## src/rtl/oled_frame_scheduler.sv

```systemverilog
// oled_frame_scheduler
//   Shares the 96x64 OLED pixel stream between three pixel sources
//   (0 = splash, 1 = text scroller, 2 = status overlay). Ownership is
//   re-arbitrated only at frame boundaries. The policy is round-robin with a
//   per-owner frame quota. The owner's RGB565 pixel is muxed onto the display
//   driver input, with a transparent colour key replaced by the background.
//
// Ports
//   clk          OLED clock, single domain
//   reset        asynchronous, active-low
//   frame_begin  one-cycle frame-start strobe from the display driver
//   req[2:0]     level requests, bit n = source n
//   src_pixels   source n pixel on [16n+15:16n]
//   bg_color     colour used when idle or when the owner pixel is transparent
//   grant[2:0]   one-hot owner, 000 when idle
//   frame_tick   one-cycle pulse the cycle after each frame_begin
//   scroll_step  one-cycle pulse every SCROLL_DIV frames, coincident with frame_tick
//   hold_count   frames held by the current owner, saturating at 255
//   pixel_data   registered pixel to the display driver
module oled_frame_scheduler #(
    parameter int          MAX_FRAMES  = 16,
    parameter int          SCROLL_DIV  = 4,
    parameter logic [15:0] TRANSPARENT = 16'hF81F
) (
    input  logic        clk,
    input  logic        reset,
    input  logic        frame_begin,
    input  logic [2:0]  req,
    input  logic [47:0] src_pixels,
    input  logic [15:0] bg_color,
    output logic [2:0]  grant,
    output logic        frame_tick,
    output logic        scroll_step,
    output logic [7:0]  hold_count,
    output logic [15:0] pixel_data
);

    typedef enum logic {IDLE, OWNED} state_t;

    localparam logic [7:0] QUOTA_LAST = 8'(MAX_FRAMES - 1);
    localparam logic [7:0] DIV_LAST   = 8'(SCROLL_DIV - 1);

    state_t      state;
    logic [1:0]  cur;        // index of the current owner (valid in OWNED)
    logic [1:0]  last;       // round-robin pointer: most recent owner
    logic [7:0]  frame_cnt;

    logic [2:0]  others;
    logic        keep;
    logic        found;
    logic [1:0]  pick;
    logic [1:0]  idx;
    logic [15:0] owner_pix;

    // Index (base + k) mod 3 for the round-robin scan.
    function automatic logic [1:0] rr_index(input logic [1:0] base, input int k);
        int s;
        s = int'(base) + k;
        return 2'(s % 3);
    endfunction

    function automatic logic [2:0] onehot(input logic [1:0] i);
        logic [2:0] v;
        v = 3'b000;
        v[i] = 1'b1;
        return v;
    endfunction

    function automatic logic [7:0] sat_inc(input logic [7:0] v);
        return (v == 8'hFF) ? v : v + 8'd1;
    endfunction

    // Arbitration decision, consumed only when frame_begin is high.
    always_comb begin
        others = req & ~grant;
        keep   = (state == OWNED) && req[cur] &&
                 ((hold_count < QUOTA_LAST) || (others == 3'b000));
        found  = 1'b0;
        pick   = last;
        idx    = 2'd0;
        for (int k = 1; k <= 3; k++) begin
            idx = rr_index(last, k);
            if (!found && req[idx]) begin
                found = 1'b1;
                pick  = idx;
            end
        end
    end

    always_comb begin
        case (cur)
            2'd0:    owner_pix = src_pixels[15:0];
            2'd1:    owner_pix = src_pixels[31:16];
            default: owner_pix = src_pixels[47:32];
        endcase
    end

    always_ff @(posedge clk or negedge reset) begin
        if (!reset) begin
            state       <= IDLE;
            cur         <= 2'd0;
            last        <= 2'd2;
            grant       <= 3'b000;
            hold_count  <= 8'd0;
            frame_cnt   <= 8'd0;
            frame_tick  <= 1'b0;
            scroll_step <= 1'b0;
            pixel_data  <= 16'h0000;
        end else begin
            frame_tick  <= frame_begin;
            scroll_step <= frame_begin && (frame_cnt == DIV_LAST);

            if (frame_begin) begin
                frame_cnt <= (frame_cnt == DIV_LAST) ? 8'd0 : frame_cnt + 8'd1;

                if (keep) begin
                    hold_count <= sat_inc(hold_count);
                end else if (found) begin
                    state      <= OWNED;
                    cur        <= pick;
                    last       <= pick;
                    grant      <= onehot(pick);
                    hold_count <= 8'd0;
                end else begin
                    // Nobody requesting: release, keep the round-robin pointer.
                    state      <= IDLE;
                    grant      <= 3'b000;
                    hold_count <= 8'd0;
                end
            end

            // Output pixel stage: follows the registered grant by one cycle.
            if ((state == IDLE) || (owner_pix == TRANSPARENT))
                pixel_data <= bg_color;
            else
                pixel_data <= owner_pix;
        end
    end

endmodule

```

## config.mk

```make
export PLATFORM = ihp-sg13g2
export DESIGN_NAME = oled_frame_scheduler
export DESIGN_NICKNAME = d
export VERILOG_FILES = /design/src/rtl/oled_frame_scheduler.sv
export SDC_FILE = /design/constraint.sdc
export NUM_CORES = 1
export LEC_CHECK = 0
export BUFFER_PORTS_ARGS = -buffer_cell sg13g2_buf_2
export CAP_MARGIN = 20
export CORE_UTILIZATION = 51
export CTS_BUF_LIST = sg13g2_buf_8
export DETAILED_ROUTE_END_ITERATION = 8
export HOLD_SLACK_MARGIN = 0.12
export PLACE_DENSITY = 0.83
export SYNTH_ARGS = -nofsm -noshare
export SYNTH_HDL_FRONTEND = slang
export SYNTH_SLANG_ARGS = --single-unit
```

## constraint.sdc

```tcl
create_clock -name clk -period 1.9 [get_ports clk]
set_input_delay 0.095 -clock clk [delete_from_list [all_inputs] [get_ports clk]]
set_output_delay 0.095 -clock clk [all_outputs]
set_load 0.01 [all_outputs]
```

==> impl_metrics.ini, run 1 <==
[critical_path]
r2r_slack_ns = 0.23
worstSetupPathType = reg2reg
r2r-end = pixel_data[10]$_DFF_PN0_
worstSetupEndpointType = flip-flop
crit_required_ns = 1.95
rr_startpoint = cur[0]$_DFFE_PN0P_
slowest_stage = dfrbpq_1
critPathMaxStageDelay_ns = 0.25
worstRegToRegCells = 8
cp_max_fo = 8
cp-start-kind = flip-flop
worst-path-buf-inv = 2
path_cells = buf_1 -> mux2_1 -> a21oi_1 -> and4_1 -> nand4_1 -> nand2_2 -> buf_1 -> mux2_1
critPathArrivalTime_ns = 1.73
cp_top_family = buffers and inverters

[floorplan]
initial_core_util_pct = 53.38
dieWidth_um = 125.4
die_h_um = 125.4
taps = 0
dieArea_um2 = 15720
core-area_um2 = 7804
rows = 23
ios = 99

[synthesis]
synth_warnings = 1
yosysTopAreaCell = dfrbpq_1
synthesis.area_per_instance_um2 = 19.74
yosysTopAreaCellShare_pct = 48.22
synth_seq_cells = 41
syn_area_um2 = 4166
synth_area_leaders = dfrbpq_1 (48%), mux2_1 (12%), mux2_2 (9.1%)
yosysSeqAreaShare_pct = 48.22
synth.distinct_cells = 28
synthMostInstantiatedCell = dfrbpq_1
syn_nets = 281
postSynthCellCount = 211
synthTopCellsByCount = dfrbpq_1 (41), mux2_1 (27), mux2_2 (19), a21oi_1 (14)
synth_ff_type = dfrbpq_1

[power_and_ir_drop]
irDropWorstVdd_mv = 7.930
total_power_mw = 3.372
power_density_nw_per_um2 = 621.4
static-leakage-power_nw = 187.8

[clock_network]
numCtsBuffers = 9
root_buffer = buf_8
clock-sinks = 41
clk_pin_slew_ns = 0.03
clock_latency_ns = 0.17
cts_tree = built
htreeDepth = 3
clk_path_buf_depth = 2

[sta]
slew_violations = 0
hold_viol = 0
fin_crit_ns = 1.674
tightest_slew_ns = 0.2391
fin_ws_ns = 0.2263
fin_crit_sh_pct = 88.09
tns_ns = 0
rsz0062_at_grt = false
finalSetupViolations = 0
fin_skew_ns = 0.003937
slew_headroom_pct = 90.46
fmax_ghz = 0.5975
drv_fanout = 0

[finish]
fill_cells = 375
drive_gt1_share_pct = 37.61
nets = 408
area_delta_synth_final_pct = 30.27
n_antenna_cell = 0
fin_cells = 343

[global_route]
grt_start_max_net_pins = 9
antenna_found_initial = 0
grt_use_metal2_pct = 21.60
busiest_layer = Metal2
grt_pass1_vias = 2101
use_metal3_pct = 12.21
grt_first_pass_wirelength_um = 14060
use_metal4_pct = 0.1515
gr-total-overflow = 0
grt_use_total_pct = 8.187

[routing]
metal2Wirelength_um = 5179
postRouteAntennaNets = 0
routedWlPerCell_um = 26.94
route.detailed.drc = 0
wl_metal4_um = 252
vias = 1941
drt_pass1_iterations = 4
routed_wl_um = 9241
drt_iter0_drc = 69
viasPerCell = 5.659
route.metal3.wl_um = 3809

[placed_design]
dp_slack_ns = 0.2444
place.gp.congestion = 0.6005
place_inst = 316
hpwl_um = 7355
io_buffers = 98

[worst_hold_path]
min-delay-start = bg_color[10]
min_path_cells = 2
hold_path_class = in2reg
min_to = pixel_data[10]$_DFF_PN0_

[status]
status = finished, final reports clean

[flow_run]
drv_cap = 0
metal layers:
layer	up-vias	share of wire, %
Metal5	-	0
Metal4	0	2.7
Metal3	34	41
Metal2	865	56
Metal1	1042	-
how the worst max path moves through the flow:
stage / start / to / slack [ns] / cells past startpoint
after CTS: cur[0]$_DFFE_PN0P_ / pixel_data[10]$_DFF_PN0_ / 0.23 / 8
after global routing: cur[0]$_DFFE_PN0P_ / pixel_data[10]$_DFF_PN0_ / 0.13 / 8
after detailed placement: cur[0]$_DFFE_PN0P_ / pixel_data[13]$_DFF_PN0_ / 0.24 / 8
final: cur[0]$_DFFE_PN0P_ / pixel_data[10]$_DFF_PN0_ / 0.23 / 8
after floorplan: cur[0]$_DFFE_PN0P_ / pixel_data[6]$_DFF_PN0_ / 0.48 / 9
after global placement: cur[0]$_DFFE_PN0P_ / pixel_data[9]$_DFF_PN0_ / 0.30 / 8
worst reg2reg max path, stage by stage (launching register included):
cell	delay [ns]
dfrbpq_1	0.25
buf_1	0.24
mux2_1	0.22
a21oi_1	0.09
and4_1	0.17
nand4_1	0.11
nand2_2	0.10
buf_1	0.18
mux2_1	0.19
power breakdown:
part | total, mW | internal, mW | switching, mW
Sequential | 1.65 | 1.55 | 0.103
Combinational | 1.12 | 0.648 | 0.476
Clock | 0.593 | 0.359 | 0.234
layout make-up:
cell class	count	area, µm²	share of cell area [%]
repair buffers	124	1179	21.73
flip-flops and latches	41	2009	37.01
inverters	11	61.69	1.137
clock inverters	7	38.10	0.7021
clock buffers	9	212.3	3.912
multi-input cells	151	1927	35.51
sequential cells by signal, summed over array words and instances, names as in the netlist:
register / cells
cur: 2
frame_cnt: 8
last: 1
state: 1
hold_count: 8
grant: 3
pixel_data: 16
scroll_step: 1
frame_tick: 1
metrics by stage:
step,utilization [%],instance area (µm²),hold WS (ns)
final,69.54,5427,0.1252
after global routing,69.54,5427,0.1230
after CTS,69.33,5411,0.1219
after detailed placement,64.03,4997,0.2414
after global placement,64.03,4997,0.2442
after floorplan,-,4166,0.1272
repair_timing:
action / 4_1_cts / 5_1_grt
hold buffers: 10 / 1
setup buffers: 0 / 0
hold endpoints to repair: 10 / 1
resized for setup: 0 / 0
cells by family (layout without fill, tap and decap cells):
group / count (synthesis) / in the layout / synth area share (%)
simple gates: 60 / 60 / 13.59
mux: 46 / 46 / 20.86
flops: 41 / 41 / 48.22
compound gates: 38 / 38 / 9.362
buf+inv: 19 / 151 / 5.531
xor+xnor: 7 / 7 / 2.439
cells in the final DEF (no fill, tap or decap), drive strengths merged:
cell | netlist | routed
a22oi | 2 | 2
a221oi | 1 | 1
nor3 | 4 | 4
dlygate4sd3 | 0 | 11
and4 | 6 | 6
mux2 | 46 | 46
dfrbpq | 41 | 41
nand2b | 6 | 6
xnor2 | 4 | 4
buf | 8 | 122
nand2 | 12 | 12
nand3 | 8 | 8
nand4 | 3 | 3
a21o | 10 | 10
o21ai | 11 | 11
nor2 | 6 | 6
or3 | 1 | 1
a21oi | 14 | 14
and2 | 10 | 10
inv | 11 | 18
nand3b | 1 | 1
nor4 | 3 | 3
xor2 | 3 | 3
Power figures use the tool's default switching activity.
==> inputs of run 2 (changes only) <==
--- a/config.mk
+++ b/config.mk
@@ -11,7 +11,7 @@
 export CTS_BUF_LIST = sg13g2_buf_8
 export DETAILED_ROUTE_END_ITERATION = 8
 export HOLD_SLACK_MARGIN = 0.12
-export PLACE_DENSITY = 0.83
+export PLACE_DENSITY = 0.81
 export SYNTH_ARGS = -nofsm -noshare
 export SYNTH_HDL_FRONTEND = slang
 export SYNTH_SLANG_ARGS = --single-unit
==> impl_metrics.ini, run 2 (same netlist as run 1, synthesis figures left out) <==
[sta]
fin_skew_ns = 0.002058
fin_crit_sh_pct = 88.80
slew_violations = 0
tns_ns = 0
fmax_ghz = 0.5927
fin_ws_ns = 0.2127
hold_viol = 0
rsz0062_at_grt = false
fin_crit_ns = 1.687
finalSetupViolations = 0
slew_headroom_pct = 89.39
tightest_slew_ns = 0.2659
drv_fanout = 0

[clock_network]
numCtsBuffers = 9
clock_latency_ns = 0.17
cts_resized = 0
htreeDepth = 3
clk_pin_slew_ns = 0.03
clock-sinks = 41
clk_path_buf_depth = 2
postCtsSetupBuffers = 0
root_buffer = buf_8
cts_tree = built
ctsHoldBuffers = 10

[critical_path]
cp-start-kind = flip-flop
cp_max_fo = 8
worstSetupPathType = reg2reg
worstSetupEndpointType = flip-flop
critPathArrivalTime_ns = 1.74
crit_required_ns = 1.95

[global_route]
grt_use_total_pct = 8.148
grt_pass1_vias = 2129
grt_start_max_net_pins = 9
grt_first_pass_wirelength_um = 14040
antenna_found_initial = 0
gr-total-overflow = 0

[routing]
routed_wl_um = 9107
route.detailed.drc = 0
postRouteAntennaNets = 0
vias = 1990
routedWlPerCell_um = 26.32
drt_pass1_iterations = 4
viasPerCell = 5.751
drt_iter0_drc = 82

[power_and_ir_drop]
swShare_pct = 24.27
p_comb_share_pct = 33.7
pwr-share-clk_pct = 17.4
p_int_mw = 2.565
irDropWorstVdd_mv = 2.716
power_density_nw_per_um2 = 619.2
netSwitchingPower_mw = 0.8222
static-leakage-power_nw = 189.7
p_seq_share_pct = 48.9

[finish]
drive_gt1_share_pct = 37.86
fill_cells = 359
n_antenna_cell = 0
fin_cells = 346
most-common-layout-cells = buf_2 (101), dfrbpq_1 (41), mux2_1 (27), mux2_2 (19), inv_1 (17)
top_register = pixel_data
area_delta_synth_final_pct = 31.32
largest_register_ffs = 16
reg_top3 = pixel_data (16), frame_cnt (8), hold_count (8)
nets = 411
final_common_cell = buf_2

[floorplan]
initial_core_util_pct = 53.38
ios = 99
dieWidth_um = 125.4
dieArea_um2 = 15720
die_h_um = 125.4
rows = 23
core-area_um2 = 7804
taps = 0

[worst_hold_path]
hold_path_class = in2reg

[placed_design]
place_inst = 317
io_buffers = 98
hpwl_um = 7262
place.gp.congestion = 0.6076
dp_slack_ns = 0.2362

[flow_run]
drv_cap = 0

[status]
status = finished, final reports clean
[run 2: power by group through the flow]
| stage | Combinational [mW] | Sequential (mW) | Clock (mW) |
|---|---|---|---|
| after floorplan | 0.833 | 1.69 | 0 |
| after global placement | 1.10 | 1.66 | 0 |
| after detailed placement | 1.12 | 1.67 | 0 |
| after CTS | 1.14 | 1.66 | 0.598 |
| after global routing | 1.25 | 1.68 | 0.644 |
| final | 1.14 | 1.66 | 0.589 |
[run 2: metrics by stage]
step	total power [mW]	cell area, µm²	utilization, %	hold slack, ns
finish	3.387	5470	70.10	0.1267
CTS	3.397	5421	69.47	0.1200
global route	3.577	5470	70.10	0.1208
detailed placement	2.787	5008	64.17	0.2442
global placement	2.762	5008	64.17	0.2435
floorplan	2.522	4166	-	0.1272
[run 2: final timing paths]
kind	start	endpoint	slack (ns)	cells after the start
worst max-delay path	cur[0]$_DFFE_PN0P_	pixel_data[1]$_DFF_PN0_	0.21	9
worst min-delay path	bg_color[7]	pixel_data[7]$_DFF_PN0_	0.13	2
worst max register to register	cur[0]$_DFFE_PN0P_	pixel_data[1]$_DFF_PN0_	0.21	9
worst min register to register	frame_cnt[7]$_DFFE_PN0P_	frame_cnt[7]$_DFFE_PN0P_	0.28	1
max in group asynchronous	reset	frame_cnt[5]$_DFFE_PN0P_	1.26	3
min in group asynchronous	reset	grant[1]$_DFFE_PN0P_	0.14	1
[run 2: layout make-up]
type	instances	area (µm²)	area share, %
Timing Repair Buffer	127	1223	22.35
Sequential cell	41	2009	36.72
Clock buffer	9	212.3	3.881
Clock inverter	7	38.10	0.6965
Inverter	11	61.69	1.128
Multi-Input combinational cell	151	1927	35.22
[run 2: critical path: stages, from the launching register on]
cell and delay (ns):
dfrbpq_1 0.20, buf_2 0.15, buf_2 0.18, mux2_2 0.14, mux2_1 0.11, and4_1 0.15
nand4_1 0.13, nand2_2 0.12, buf_1 0.17, mux2_2 0.21
[run 2: layer usage]
| layer | vias up | routed length, µm | global-route usage (%) |
|---|---|---|---|
| Metal4 | 0 | 220 | 0 |
| Metal2 | 886 | 5003 | 21.42 |
| Metal3 | 54 | 3883 | 12.32 |
| Metal1 | 1050 | - | - |
| Metal5 | - | 0 | 0 |
==> inputs of run 3 (changes only) <==
--- a/config.mk
+++ b/config.mk
@@ -7,6 +7,7 @@
 export LEC_CHECK = 0
 export BUFFER_PORTS_ARGS = -buffer_cell sg13g2_buf_2
 export CAP_MARGIN = 20
+export CORE_ASPECT_RATIO = 1.5
 export CORE_UTILIZATION = 51
 export CTS_BUF_LIST = sg13g2_buf_8
 export DETAILED_ROUTE_END_ITERATION = 8
==> impl_metrics.ini, run 3 (same netlist as run 1, synthesis figures left out) <==
[status]
status = finished, final reports clean

[global_route]
grt_use_total_pct = 8.185
grt_pass1_vias = 2138
grt_first_pass_wirelength_um = 14310
antenna_found_initial = 0
gr-total-overflow = 0
grt_start_max_net_pins = 9

[finish]
top_register = pixel_data
largest_register_ffs = 16
fill_cells = 380
area_delta_synth_final_pct = 33.19
drive_gt1_share_pct = 37.14
reg_top3 = pixel_data (16), frame_cnt (8), hold_count (8)
final_common_cell = buf_2
n_antenna_cell = 0
nets = 415
most-common-layout-cells = buf_2 (99), dfrbpq_1 (41), mux2_1 (27), mux2_2 (19)
postLayoutCoreUtil_pct = 71.38

[sta]
finalSetupViolations = 0
slew_headroom_pct = 90.55
fin_crit_sh_pct = 91.02
tightest_slew_ns = 0.2370
fin_skew_ns = 0.003803
hold_viol = 0
rsz0062_at_grt = false
fmax_ghz = 0.5782
drv_fanout = 0
tns_ns = 0
slew_violations = 0
fin_crit_ns = 1.729

[power_and_ir_drop]
p_comb_share_pct = 33.9
swShare_pct = 24.02
power_density_nw_per_um2 = 612.7
p_int_mw = 2.583
pwr-share-clk_pct = 17.3
p_seq_share_pct = 48.7
static-leakage-power_nw = 178.3
netSwitchingPower_mw = 0.8167
irDropWorstVdd_mv = 5.620

[clock_network]
clk_path_buf_depth = 2
root_buffer = buf_8
htreeDepth = 3
numCtsBuffers = 9
ctsHoldBuffers = 15
postCtsSetupBuffers = 0
cts_resized = 0
clk_pin_slew_ns = 0.03
clock_latency_ns = 0.17
cts_tree = built
clock-sinks = 41

[critical_path]
cp-start-kind = flip-flop
crit_required_ns = 1.95
critPathMaxStageDelay_ns = 0.25
slowest_stage = dfrbpq_1
path_cells = buf_8 -> mux2_1 -> mux2_1 -> nor4_1 -> nand4_1 -> nand2_2 -> buf_1 -> mux2_2
critPathArrivalTime_ns = 1.78
worst-path-buf-inv = 2
worstSetupEndpointType = flip-flop
critPathMostFrequentCell = mux2_1
worstSetupPathType = reg2reg
cp_top_family = multiplexers
cp_max_fo = 8

[routing]
wl_metal4_um = 171
route.detailed.drc = 0
viasPerCell = 5.749
postRouteAntennaNets = 0
drt_pass1_iterations = 4
metal2Wirelength_um = 5384
routed_wl_um = 9289
routedWlPerCell_um = 26.54
route.metal3.wl_um = 3733
vias = 2012
drt_iter0_drc = 142

[placed_design]
io_buffers = 98
hpwl_um = 7143
place.gp.congestion = 0.5823

[floorplan]
core-area_um2 = 7773
taps = 0
dieWidth_um = 108.8
ios = 99
rows = 28
initial_core_util_pct = 53.59
die_h_um = 145.7
dieArea_um2 = 15850

[flow_run]
drv_cap = 0

[worst_hold_path]
hold_path_class = in2async
## run 3: final timing paths
kind,cells after the start,from,end,slack [ns]
max in group asynchronous,3,reset,pixel_data[2]$_DFF_PN0_,1.28
min,1,reset,grant[0]$_DFFE_PN0P_,0.16
min reg2reg,1,frame_cnt[0]$_DFFE_PN0P_,frame_cnt[0]$_DFFE_PN0P_,0.28
max,8,cur[0]$_DFFE_PN0P_,pixel_data[2]$_DFF_PN0_,0.17
min in group clk,3,req[0],grant[0]$_DFFE_PN0P_,0.17
max reg2reg,8,cur[0]$_DFFE_PN0P_,pixel_data[2]$_DFF_PN0_,0.17
## run 3: final cells by class
class | instances | area (µm²) | area share (%)
sequential | 41 | 2009 | 36.20
multi-input combinational | 151 | 1927 | 34.73
timing repair buffer | 131 | 1301 | 23.45
clock buffer | 9 | 212.3 | 3.826
inverter | 11 | 61.69 | 1.112
clock inverter | 7 | 38.10 | 0.6867
## run 3: layer usage
layer   vias up  share of wire [%]  track usage [%]
Metal1     1064                  -                -
Metal2      912                 58            23.00
Metal3       36                 40            11.30
Metal4        0                1.8          0.03018
Metal5        -                  0                0
## run 3: worst reg2reg max path, stage delays in order (launching register included)
cell and delay (ns):
dfrbpq_1 0.25, buf_8 0.13, mux2_1 0.17, mux2_1 0.14, nor4_1 0.20, nand4_1 0.18, nand2_2 0.08, buf_1 0.22
mux2_2 0.24
## run 3: metrics by stage
stage                     instance area [µm²]  setup WS (ns)  power, mW  hold WS [ns]  instances
final                                    5548         0.1706      3.400        0.1644        350
after global routing                     5548        0.03723      3.571        0.1689        350
after detailed placement                 5020         0.2818      2.790        0.2461        317
after floorplan                          4166         0.4754      2.522        0.1272        211
after global placement                   5020         0.2930      2.765        0.2467        317
after CTS                                5516         0.2774      3.404        0.1200        348
## run 3: power groups by stage
stage	logic (mW)	registers [mW]	clock network [mW]
after floorplan	0.833	1.69	0
after global placement	1.10	1.67	0
after detailed placement	1.12	1.67	0
after CTS	1.14	1.66	0.600
after global routing	1.25	1.69	0.635
final	1.15	1.66	0.590
